$ cat config.mk
export PLATFORM = ihp-sg13g2
export DESIGN_NAME = fifo_mismatch_monitor
export DESIGN_NICKNAME = d
export VERILOG_FILES = /design/src/rtl/fifo_mismatch_monitor.sv
export SDC_FILE = /design/constraint.sdc
export NUM_CORES = 1
export LEC_CHECK = 0
export ABC_AREA = 1
export BUFFER_PORTS_ARGS = -buffer_cell sg13g2_buf_2
export CAP_MARGIN = 20
export CORE_MARGIN = 35
export CORE_UTILIZATION = 50
export CTS_CLUSTER_DIAMETER = 30
export CTS_CLUSTER_SIZE = 5
export DETAILED_ROUTE_END_ITERATION = 7
export GPL_ROUTABILITY_DRIVEN = 0
export PLACE_DENSITY = 0.71
export SETUP_SLACK_MARGIN = 0.05
export SYNTH_ARGS = -nofsm -noshare
export SYNTH_HDL_FRONTEND = slang
export SYNTH_SLANG_ARGS = --single-unit
$ cat constraint.sdc
create_clock -name i_clk -period 3.13 [get_ports i_clk]
set_input_delay 0.313 -clock i_clk [delete_from_list [all_inputs] [get_ports i_clk]]
set_output_delay 0.313 -clock i_clk [all_outputs]
set_load 0.02 [all_outputs]
$ cat src/rtl/fifo_mismatch_monitor.sv
// fifo_mismatch_monitor: qualifies comparator mismatch samples, counts them and latches an alarm on a run of consecutive mismatches.
module fifo_mismatch_monitor #(
    parameter int CW = 16,
    parameter int THRESH = 4,
    parameter int ARM_DELAY = 8
) (
    input  logic          i_clk,
    input  logic          i_reset,
    input  logic          i_ce,
    input  logic          i_mismatch,
    input  logic          i_clear,
    output logic          o_armed,
    output logic          o_tripped,
    output logic          o_err_sticky,
    output logic [CW-1:0] o_err_count,
    output logic [CW-1:0] o_sample_count,
    output logic [CW-1:0] o_first_err,
    output logic [CW-1:0] o_run
);
    typedef enum logic [1:0] {WARMUP, ARMED, TRIPPED} state_t;
    localparam int WW = ARM_DELAY > 1 ? $clog2(ARM_DELAY) : 1;
    localparam logic [WW-1:0] WLAST = WW'(ARM_DELAY == 0 ? 0 : ARM_DELAY - 1);
    localparam logic [CW-1:0] MAX = '1;
    localparam logic [CW-1:0] TH = CW'(THRESH);
    localparam state_t INIT = ARM_DELAY == 0 ? ARMED : WARMUP;
    state_t state;
    logic [WW-1:0] warm;
    logic [CW-1:0] run_inc;
    // run never exceeds THRESH-1 while armed, so this cannot wrap
    always_comb run_inc = o_run + 1'b1;
    always_ff @(posedge i_clk) begin
        if (i_reset || i_clear) begin
            state <= INIT;
            warm <= '0;
            o_armed <= (ARM_DELAY == 0);
            o_tripped <= 1'b0;
            o_err_sticky <= 1'b0;
            o_err_count <= '0;
            o_sample_count <= '0;
            o_first_err <= '0;
            o_run <= '0;
        end else if (i_ce) begin
            if (state == WARMUP) begin
                if (warm == WLAST) begin
                    state <= ARMED;
                    o_armed <= 1'b1;
                end else begin
                    warm <= warm + 1'b1;
                end
            end else if (state == ARMED) begin
                o_sample_count <= o_sample_count == MAX ? MAX : o_sample_count + 1'b1;
                if (i_mismatch) begin
                    o_err_count <= o_err_count == MAX ? MAX : o_err_count + 1'b1;
                    o_run <= run_inc;
                    if (!o_err_sticky) begin
                        o_first_err <= o_sample_count;
                        o_err_sticky <= 1'b1;
                    end
                    if (run_inc == TH) begin
                        state <= TRIPPED;
                        o_armed <= 1'b0;
                        o_tripped <= 1'b1;
                    end
                end else begin
                    o_run <= '0;
                end
            end
        end
    end
endmodule

==> results of run 1 <==
through the flow:
stage          setup WS, ps  std cells  hold WS, ps  power, uW  instance area, um^2
2_1_floorplan          1330        485          284       1260                 6930
3_3_place_gp           1080        562          273       1270                 7600
3_5_place_dp            928        562          277       1270                 7600
4_1_cts                1040        588          224       1910                 8040
5_1_grt                 767        588          223       1960                 8040
6_report               1040        588          234       1900                 8040
cell families after synthesis:
| group | count (synthesis) | synth area share [%] |
|---|---|---|
| XOR/XNOR | 27 | 6.10 |
| AO/OA/AOI/OAI | 98 | 14.2 |
| other | 1 | 0.113 |
| AND/OR/NAND/NOR | 136 | 17.8 |
| buffers and inverters | 82 | 7.68 |
| flip-flops | 71 | 54.2 |
how the worst min path moves through the flow:
stage                                from  slack [ps]              end  cells past startpoint
after floorplan                   warm[2]         280          warm[1]                      2
after global placement    o_first_err[14]         270  o_first_err[14]                      2
after detailed placement  o_first_err[14]         280  o_first_err[14]                      2
after CTS                            i_ce         220          warm[0]                      4
after global routing                 i_ce         220          warm[0]                      4
final                                i_ce         230          warm[0]                      4
worst max-delay path: stages (launching register included):
cell and delay [ps]:
dfrbpq_1 220, inv_1 70, nor3_2 170, inv_2 90, nor2b_2 100, nand3_1 160
nor2_1 150, nand3_1 150, nor2_1 130, nand3_1 120, nor2_1 90, nand4_1 210
buf_1 200, a21oi_1 100
per-layer routing:
metal / track usage, % / share of wire, % / vias up
Metal1: - / - / 1666
Metal2: 12.5 / 54 / 1283
Metal4: 0 / 0.29 / 0
Metal5: 0 / 0 / -
Metal3: 8.20 / 46 / 10
Yosys cell counts:
cell type,instances,area share (%)
dfrbpq_1,71,54
inv_1,66,5.6
a21oi_1,64,9.0
nand2_1,47,5.3
nor2_1,35,4.0
o21ai_1,29,4.1
xnor2_1,23,5.2
nand3_1,17,2.4
buf_1,13,1.5
nand2b_1,10,1.4
nor3_1,5,0.71
nor4_1,5,0.85
nand4_1,4,0.68
nor3_2,4,1.0
xor2_1,4,0.90
a221oi_1,3,0.68
and2_1,3,0.42
a22oi_1,2,0.34
nand3b_1,2,0.40
nor2b_1,2,0.28
buf_2,1,0.14
buf_8,1,0.37
inv_2,1,0.11
nand2_2,1,0.17
nor2b_2,1,0.20
tiehi,1,0.11
power breakdown:
group	total [uW]	internal (uW)	switching, uW
clock network	645	393	251
logic	26.8	4.72	22.0
registers	1230	1230	0.328
registers in the layout (all words and copies together), names as in the netlist:
register / cells
o_run: 16
o_sample_count: 16
o_err_sticky: 1
o_first_err: 16
warm: 3
o_err_count: 16
state: 2
o_tripped: 1
layout make-up:
type,instances,area (um^2),share of cell area (%)
Timing Repair Buffer,92,797,9.91
Clock inverter,9,49.0,0.609
Multi-Input combinational cell,261,2440,30.4
Sequential cell,71,3480,43.3
Clock buffer,17,392,4.87
Inverter,67,367,4.56
Tie cell,71,515,6.41
==> impl_metrics.py, run 1 <==
metrics = {
    "global_routing": {
        "overflow": 0,
        "track_usage_pct": 5.07,
        "grt_first_pass_wirelength_um": 19500,
        "grt_max_degree": 17,
        "antenna_found_initial": 0,
        "grt_pass1_vias": 3015,
    },
    "setup_path": {
        "reg2reg_from": "state[0]",
        "r2r_cells": 13,
        "path_class": "flip-flop to flip-flop",
        "cp-start-kind": "flip-flop",
        "worstSetupEndpoint": "o_sample_count[5]",
        "cp.required_ps": 3330,
        "r2r-end": "o_sample_count[5]",
        "path_max_fanout": 8,
        "startpoint": "state[0]",
        "ff2ff_setup_slack_ps": 1040,
        "end_kind": "flip-flop",
        "cp_data_arrival_time_ps": 2290,
    },
    "job": {
        "max_cap_viol_count": 0,
    },
    "route": {
        "num_vias": 2959,
        "metal4_length_um": 36,
        "wl_per_cell_um": 21.1,
        "wl_metal2_um": 6700,
        "postRouteWirelength_um": 12400,
        "wl_metal3_um": 5690,
        "initialDrtViolationCount": 80,
        "ant_nets": 0,
        "viasPerCell": 5.03,
        "drc": 0,
        "firstDrtPassIters": 4,
    },
    "placement": {
        "hpwl_um": 9930,
        "io_buffers": 71,
    },
    "power": {
        "max-vdd-ir-drop_uv": 3780,
        "p_leak_uw": 0.306,
        "p_per_area_nw_per_um2": 236,
    },
    "run_status": {
        "violations": "fanout limit",
        "outcome": "finished with violations",
    },
    "clock_tree": {
        "postCtsSetupBuffers": 0,
        "path_clk_slew_ps": 30,
        "cts-buffers-inserted": 17,
        "clockBufferDepth": 2,
        "clk_latency_ps": 330,
        "post_cts_resized": 0,
        "cts_tree": "done",
        "root_buffer": "buf_4",
        "htreeDepth": 4,
        "cts_hold_buf": 0,
        "clock_sinks": 71,
    },
    "min_path": {
        "hp-class": "primary input to flip-flop",
    },
    "finish": {
        "final_util_pct": 64.8,
        "diodes": 0,
        "final_cell_mix": "inv_1, buf_2, dfrbpq_1, tiehi, a21oi_1",
        "layout-drive-gt1-share_pct": 16.2,
        "area_delta_synth_final_pct": 25.2,
        "fillerInstances": 666,
        "layout_commonest_cell": "inv_1",
        "final_net_count": 586,
    },
    "timing": {
        "period_needed_ps": 2090,
        "fin_crit_sh_pct": 66.7,
        "setup_tns_ps": 0,
        "slew_headroom_pct": 82.5,
        "fmax_ghz": 0.479,
        "drv_fanout": 1,
        "hold_viol": 0,
        "rsz0062_at_grt": "no",
        "worst_pin_slew_ps": 438,
        "slew_violations": 0,
        "setup_viol": 0,
        "clock-skew-final_ps": 3.00,
    },
    "yosys": {
        "synthCells": 415,
        "ys_seq_area_share_pct": 54.2,
        "ys_types": 26,
        "yosys_warnings": 1,
        "syn-cell-area_um2": 6420,
        "syn_avg_cell_area_um2": 15.5,
        "synth-seq-cells": 71,
    },
    "die": {
        "initial_core_util_pct": 51.7,
        "core_um2": 12400,
        "die_y_um": 183,
        "nWellTaps": 0,
        "rows": 29,
        "pin_count": 72,
        "fp.dieW_um": 183,
        "die_area_um2": 33600,
    },
}
Power figures use the tool's default switching activity.
==> run 2, diff against run 1 <==
clock period = 2.2 ns   (was 3.13 ns; I/O delays follow)
==> impl_metrics.py, run 2 (same netlist as run 1, synthesis figures left out) <==
metrics = {
    "run_status": {
        "outcome": "finished with violations",
        "violations": "fanout limit",
    },
    "finish": {
        "final_util_pct": 66.0,
        "final_net_count": 605,
        "final_cell_mix": "inv_1, buf_2, tiehi, dfrbpq_1, a21oi_1",
        "area_delta_synth_final_pct": 27.7,
        "diodes": 0,
        "layout_commonest_cell": "inv_1",
        "layout-drive-gt1-share_pct": 16.5,
    },
    "clock_tree": {
        "clock_sinks": 71,
        "path_clk_slew_ps": 30,
        "htreeDepth": 4,
        "cts_tree": "done",
        "clk_latency_ps": 330,
        "cts-buffers-inserted": 17,
        "root_buffer": "buf_4",
        "cts_hold_buf": 0,
        "clockBufferDepth": 2,
    },
    "global_routing": {
        "antenna_found_initial": 0,
        "grt_max_degree": 17,
        "grt_first_pass_wirelength_um": 20100,
        "grt_pass1_vias": 3137,
        "track_usage_pct": 5.21,
        "overflow": 0,
    },
    "placement": {
        "hpwl_um": 10300,
        "io_buffers": 71,
    },
    "die": {
        "fp.dieW_um": 183,
        "initial_core_util_pct": 51.7,
        "rows": 29,
        "core_um2": 12400,
        "pin_count": 72,
        "die_y_um": 183,
        "nWellTaps": 0,
        "die_area_um2": 33600,
    },
    "setup_path": {
        "path_max_fanout": 5,
        "path_class": "flip-flop to flip-flop",
        "cp.required_ps": 2410,
        "cp_data_arrival_time_ps": 2180,
        "end_kind": "flip-flop",
        "cp-start-kind": "flip-flop",
    },
    "timing": {
        "fmax_ghz": 0.508,
        "setup_viol": 0,
        "slew_headroom_pct": 90.9,
        "clock-skew-final_ps": 3.60,
        "period_needed_ps": 1970,
        "hold_viol": 0,
        "worst_pin_slew_ps": 229,
        "fin_crit_sh_pct": 89.5,
        "setup_tns_ps": 0,
        "drv_fanout": 1,
        "slew_violations": 0,
        "rsz0062_at_grt": "yes",
    },
    "job": {
        "max_cap_viol_count": 0,
    },
    "power": {
        "p_per_area_nw_per_um2": 329,
        "max-vdd-ir-drop_uv": 4900,
        "p_leak_uw": 0.296,
    },
    "min_path": {
        "hp-class": "primary input to flip-flop",
    },
    "route": {
        "num_vias": 3031,
        "viasPerCell": 4.99,
        "postRouteWirelength_um": 12800,
        "drc": 0,
        "wl_per_cell_um": 21.1,
        "initialDrtViolationCount": 139,
        "firstDrtPassIters": 4,
        "ant_nets": 0,
    },
}
run 2: final cells by class:
cell class                 count  area [um^2]
fill                         658         4220
sequential                    71         3480
multi-input combinational    261         2460
timing repair buffer         111          936
tie                           71          515
clock buffer                  17          392
inverter                      67          367
clock inverter                 9         49.0
run 2: stage by stage:
step | setup slack [ps] | std cells | instance area (um^2) | power [uW] | hold WS, ps
6_report | 231 | 607 | 8200 | 2700 | 146
2_1_floorplan | 396 | 485 | 6930 | 1790 | 284
3_3_place_gp | 210 | 565 | 7620 | 1800 | 275
4_1_cts | 157 | 591 | 8060 | 2720 | 133
5_1_grt | 11.9 | 607 | 8200 | 2780 | 129
3_5_place_dp | 133 | 565 | 7620 | 1800 | 279
run 2: worst paths after layout:
kind | startpoint | end | slack [ps] | depth (start not counted)
min reg2reg | o_first_err[7] | o_first_err[7] | 290 | 2
max reg2reg | o_run[1] | state[0] | 230 | 17
min | i_ce | warm[0] | 150 | 4
max | o_run[1] | state[0] | 230 | 17
run 2: timing repair:
| item | CTS | global route |
|---|---|---|
| setup buffers | 0 | 16 |
| setup endpoints to repair | 0 | 12 |
| resized for setup | 0 | 4 |
run 2: layer usage:
layer / track usage [%] / routed length [um] / vias up
Metal1: - / - / 1718
Metal5: 0 / 0 / -
Metal3: 8.51 / 5780 / 46
Metal2: 12.8 / 6830 / 1267
Metal4: 0 / 213 / 0
run 2: critical path, cell delays in order, from the launching register on:
cell      delay [ps]
dfrbpq_2         200
nand2_2           90
nor3_2           180
nand4_1          190
buf_1            110
nor3_2           120
nand4_1          130
buf_2            110
buf_1             70
xnor2_1           90
nand2_1           80
nor2_1            70
nand3_1          120
nand2_1           80
nand2_1           50
nand2_1           40
nand2_1           50
nor2b_1           60
run 2: where the power goes:
| part | internal [uW] | switching (uW) |
|---|---|---|
| logic | 6.91 | 31.1 |
| clock network | 559 | 356 |
| registers | 1750 | 0.532 |
| total | 2310 | 388 |
==> run 3, diff against run 2 <==
==> constraint.sdc (replaced) <==
create_clock -name i_clk -period 2.2 [get_ports i_clk]
set_input_delay 0.44 -clock i_clk [delete_from_list [all_inputs] [get_ports i_clk]]
set_output_delay 0.44 -clock i_clk [all_outputs]
set_load 0.02 [all_outputs]
==> impl_metrics.py, run 3 (same netlist as run 1, synthesis figures left out) <==
metrics = {
    "setup_path": {
        "reg2reg_from": "o_run[0]",
        "r2r_cells": 18,
        "cp.required_ps": 2420,
        "startpoint": "o_run[0]",
        "path_max_fanout": 5,
        "ff2ff_setup_slack_ps": 270,
        "r2r-end": "state[0]",
        "path_class": "flip-flop to flip-flop",
        "end_kind": "flip-flop",
        "cp-start-kind": "flip-flop",
        "cp_data_arrival_time_ps": 2150,
    },
    "die": {
        "initial_core_util_pct": 51.7,
        "fp.dieW_um": 183,
        "pin_count": 72,
        "nWellTaps": 0,
        "die_y_um": 183,
        "die_area_um2": 33600,
        "core_um2": 12400,
        "rows": 29,
    },
    "clock_tree": {
        "clock_sinks": 71,
        "path_clk_slew_ps": 30,
        "clk_latency_ps": 340,
        "htreeDepth": 4,
        "root_buffer": "buf_4",
        "cts-buffers-inserted": 17,
        "cts_tree": "done",
        "clockBufferDepth": 2,
    },
    "placement": {
        "post-place-cells": 568,
        "hpwl_um": 10200,
        "io_buffers": 71,
    },
    "route": {
        "wl_metal2_um": 6830,
        "viasPerCell": 5.00,
        "initialDrtViolationCount": 114,
        "metal4_length_um": 230,
        "wl_per_cell_um": 21.3,
        "wl_metal3_um": 5790,
        "num_vias": 3009,
        "firstDrtPassIters": 4,
        "drc": 0,
        "postRouteWirelength_um": 12900,
        "ant_nets": 0,
    },
    "job": {
        "max_cap_viol_count": 0,
    },
    "min_path": {
        "holdCritStartpoint": "o_first_err[5]",
        "hp-class": "flip-flop to flip-flop",
        "holdPathEnd": "o_first_err[5]",
        "holdPathStages": 2,
    },
    "timing": {
        "fmax_ghz": 0.517,
        "worst_pin_slew_ps": 337,
        "rsz0062_at_grt": "yes",
        "drv_fanout": 1,
        "setup_viol": 0,
        "period_needed_ps": 1930,
        "hold_ws_ps": 285,
        "fin_crit_sh_pct": 87.9,
        "hold_viol": 0,
        "clock-skew-final_ps": 4.07,
        "slew_headroom_pct": 86.6,
        "slew_violations": 0,
    },
    "power": {
        "p_total_uw": 2710,
        "power_frac_seq_pct": 64.5,
        "p_per_area_nw_per_um2": 332,
        "p_comb_share_pct": 1.4,
        "max-vdd-ir-drop_uv": 4680,
        "p_int_uw": 2310,
        "p_sw_uw": 394,
        "p_leak_uw": 0.303,
        "p_sw_share_pct": 14.6,
        "clkPwrFrac_pct": 34.1,
    },
    "finish": {
        "finalNonFillerCells": 602,
        "final_util_pct": 65.7,
        "final_cell_mix": "inv_1, buf_2, dfrbpq_1, tiehi, a21oi_1",
        "diodes": 0,
        "final_net_count": 600,
        "fillerInstances": 640,
        "area_delta_synth_final_pct": 26.9,
        "layout-drive-gt1-share_pct": 16.6,
    },
    "global_routing": {
        "grt_pass1_vias": 3073,
        "overflow": 0,
        "grt_first_pass_wirelength_um": 19700,
        "antenna_found_initial": 0,
        "grt_max_degree": 17,
        "track_usage_pct": 5.18,
    },
    "run_status": {
        "violations": "fanout limit",
        "outcome": "finished with violations",
    },
}
-- run 3: cell types whose count changed in the layout (fill, tap and decap cells not counted), sizes merged --
cell,before,now
buf,128,123
-- run 3: area by class of cell --
class                      instances  area (um^2)  area share [%]
multi-input combinational        261         2450            30.0
sequential                        71         3480            42.7
inverter                          67          367            4.49
timing repair buffer             106          905            11.1
clock inverter                     9         49.0           0.601
tie                               71          515            6.32
clock buffer                      17          392            4.81
-- run 3: worst max path at each step --
stage | slack [ps] | cells after the start | end
2_1_floorplan | 310 | 13 | o_sample_count[10]
3_5_place_dp | 40 | 14 | o_sample_count[4]
6_report | 270 | 18 | state[0]
4_1_cts | 230 | 14 | state[0]
3_3_place_gp | 170 | 14 | o_sample_count[1]
5_1_grt | -3 | 18 | state[0]
-- run 3: metrics by stage --
step / setup WS [ps] / instance area, um^2 / setup TNS [ps]
global route: -2.55 / 8150 / -2.55
finish: 266 / 8150 / 0
detailed placement: 40.8 / 7650 / 0
CTS: 234 / 8090 / 0
global placement: 167 / 7650 / 0
floorplan: 311 / 6930 / 0
-- run 3: metal layers --
layer / vias up / part of all wire [%] / global-route usage [%]
Metal1: 1690 / - / -
Metal3: 35 / 45 / 8.42
Metal4: 0 / 1.8 / 0
Metal5: - / 0 / 0
Metal2: 1284 / 53 / 12.7
-- run 3: repair_timing --
item	4_1_cts	5_1_grt
setup buffers	0	8
hold buffers	0	0
resized for setup	0	2
setup endpoints to repair	0	10
-- run 3: power by group through the flow --
stage	Combinational [uW]	Clock [uW]	Sequential, uW
3_3_place_gp	36.3	0	1770
6_report	38.6	923	1750
3_5_place_dp	36.8	0	1770
2_1_floorplan	28.2	0	1760
5_1_grt	45.1	1000	1740
4_1_cts	37.0	948	1750
-- run 3: critical path, cell delays in order (launching register included) --
cell	delay (ps)
dfrbpq_1	230
nand2_2	100
nor3_2	170
nand4_1	240
buf_2	150
nor2_1	80
xnor2_1	110
nand2_1	70
nor2_1	60
nand2_1	50
nor2_1	60
nand2_1	50
nor2_1	70
nand3_1	110
nand2_1	60
nand2_1	50
nand2_1	40
nand2_1	50
nor2b_1	60
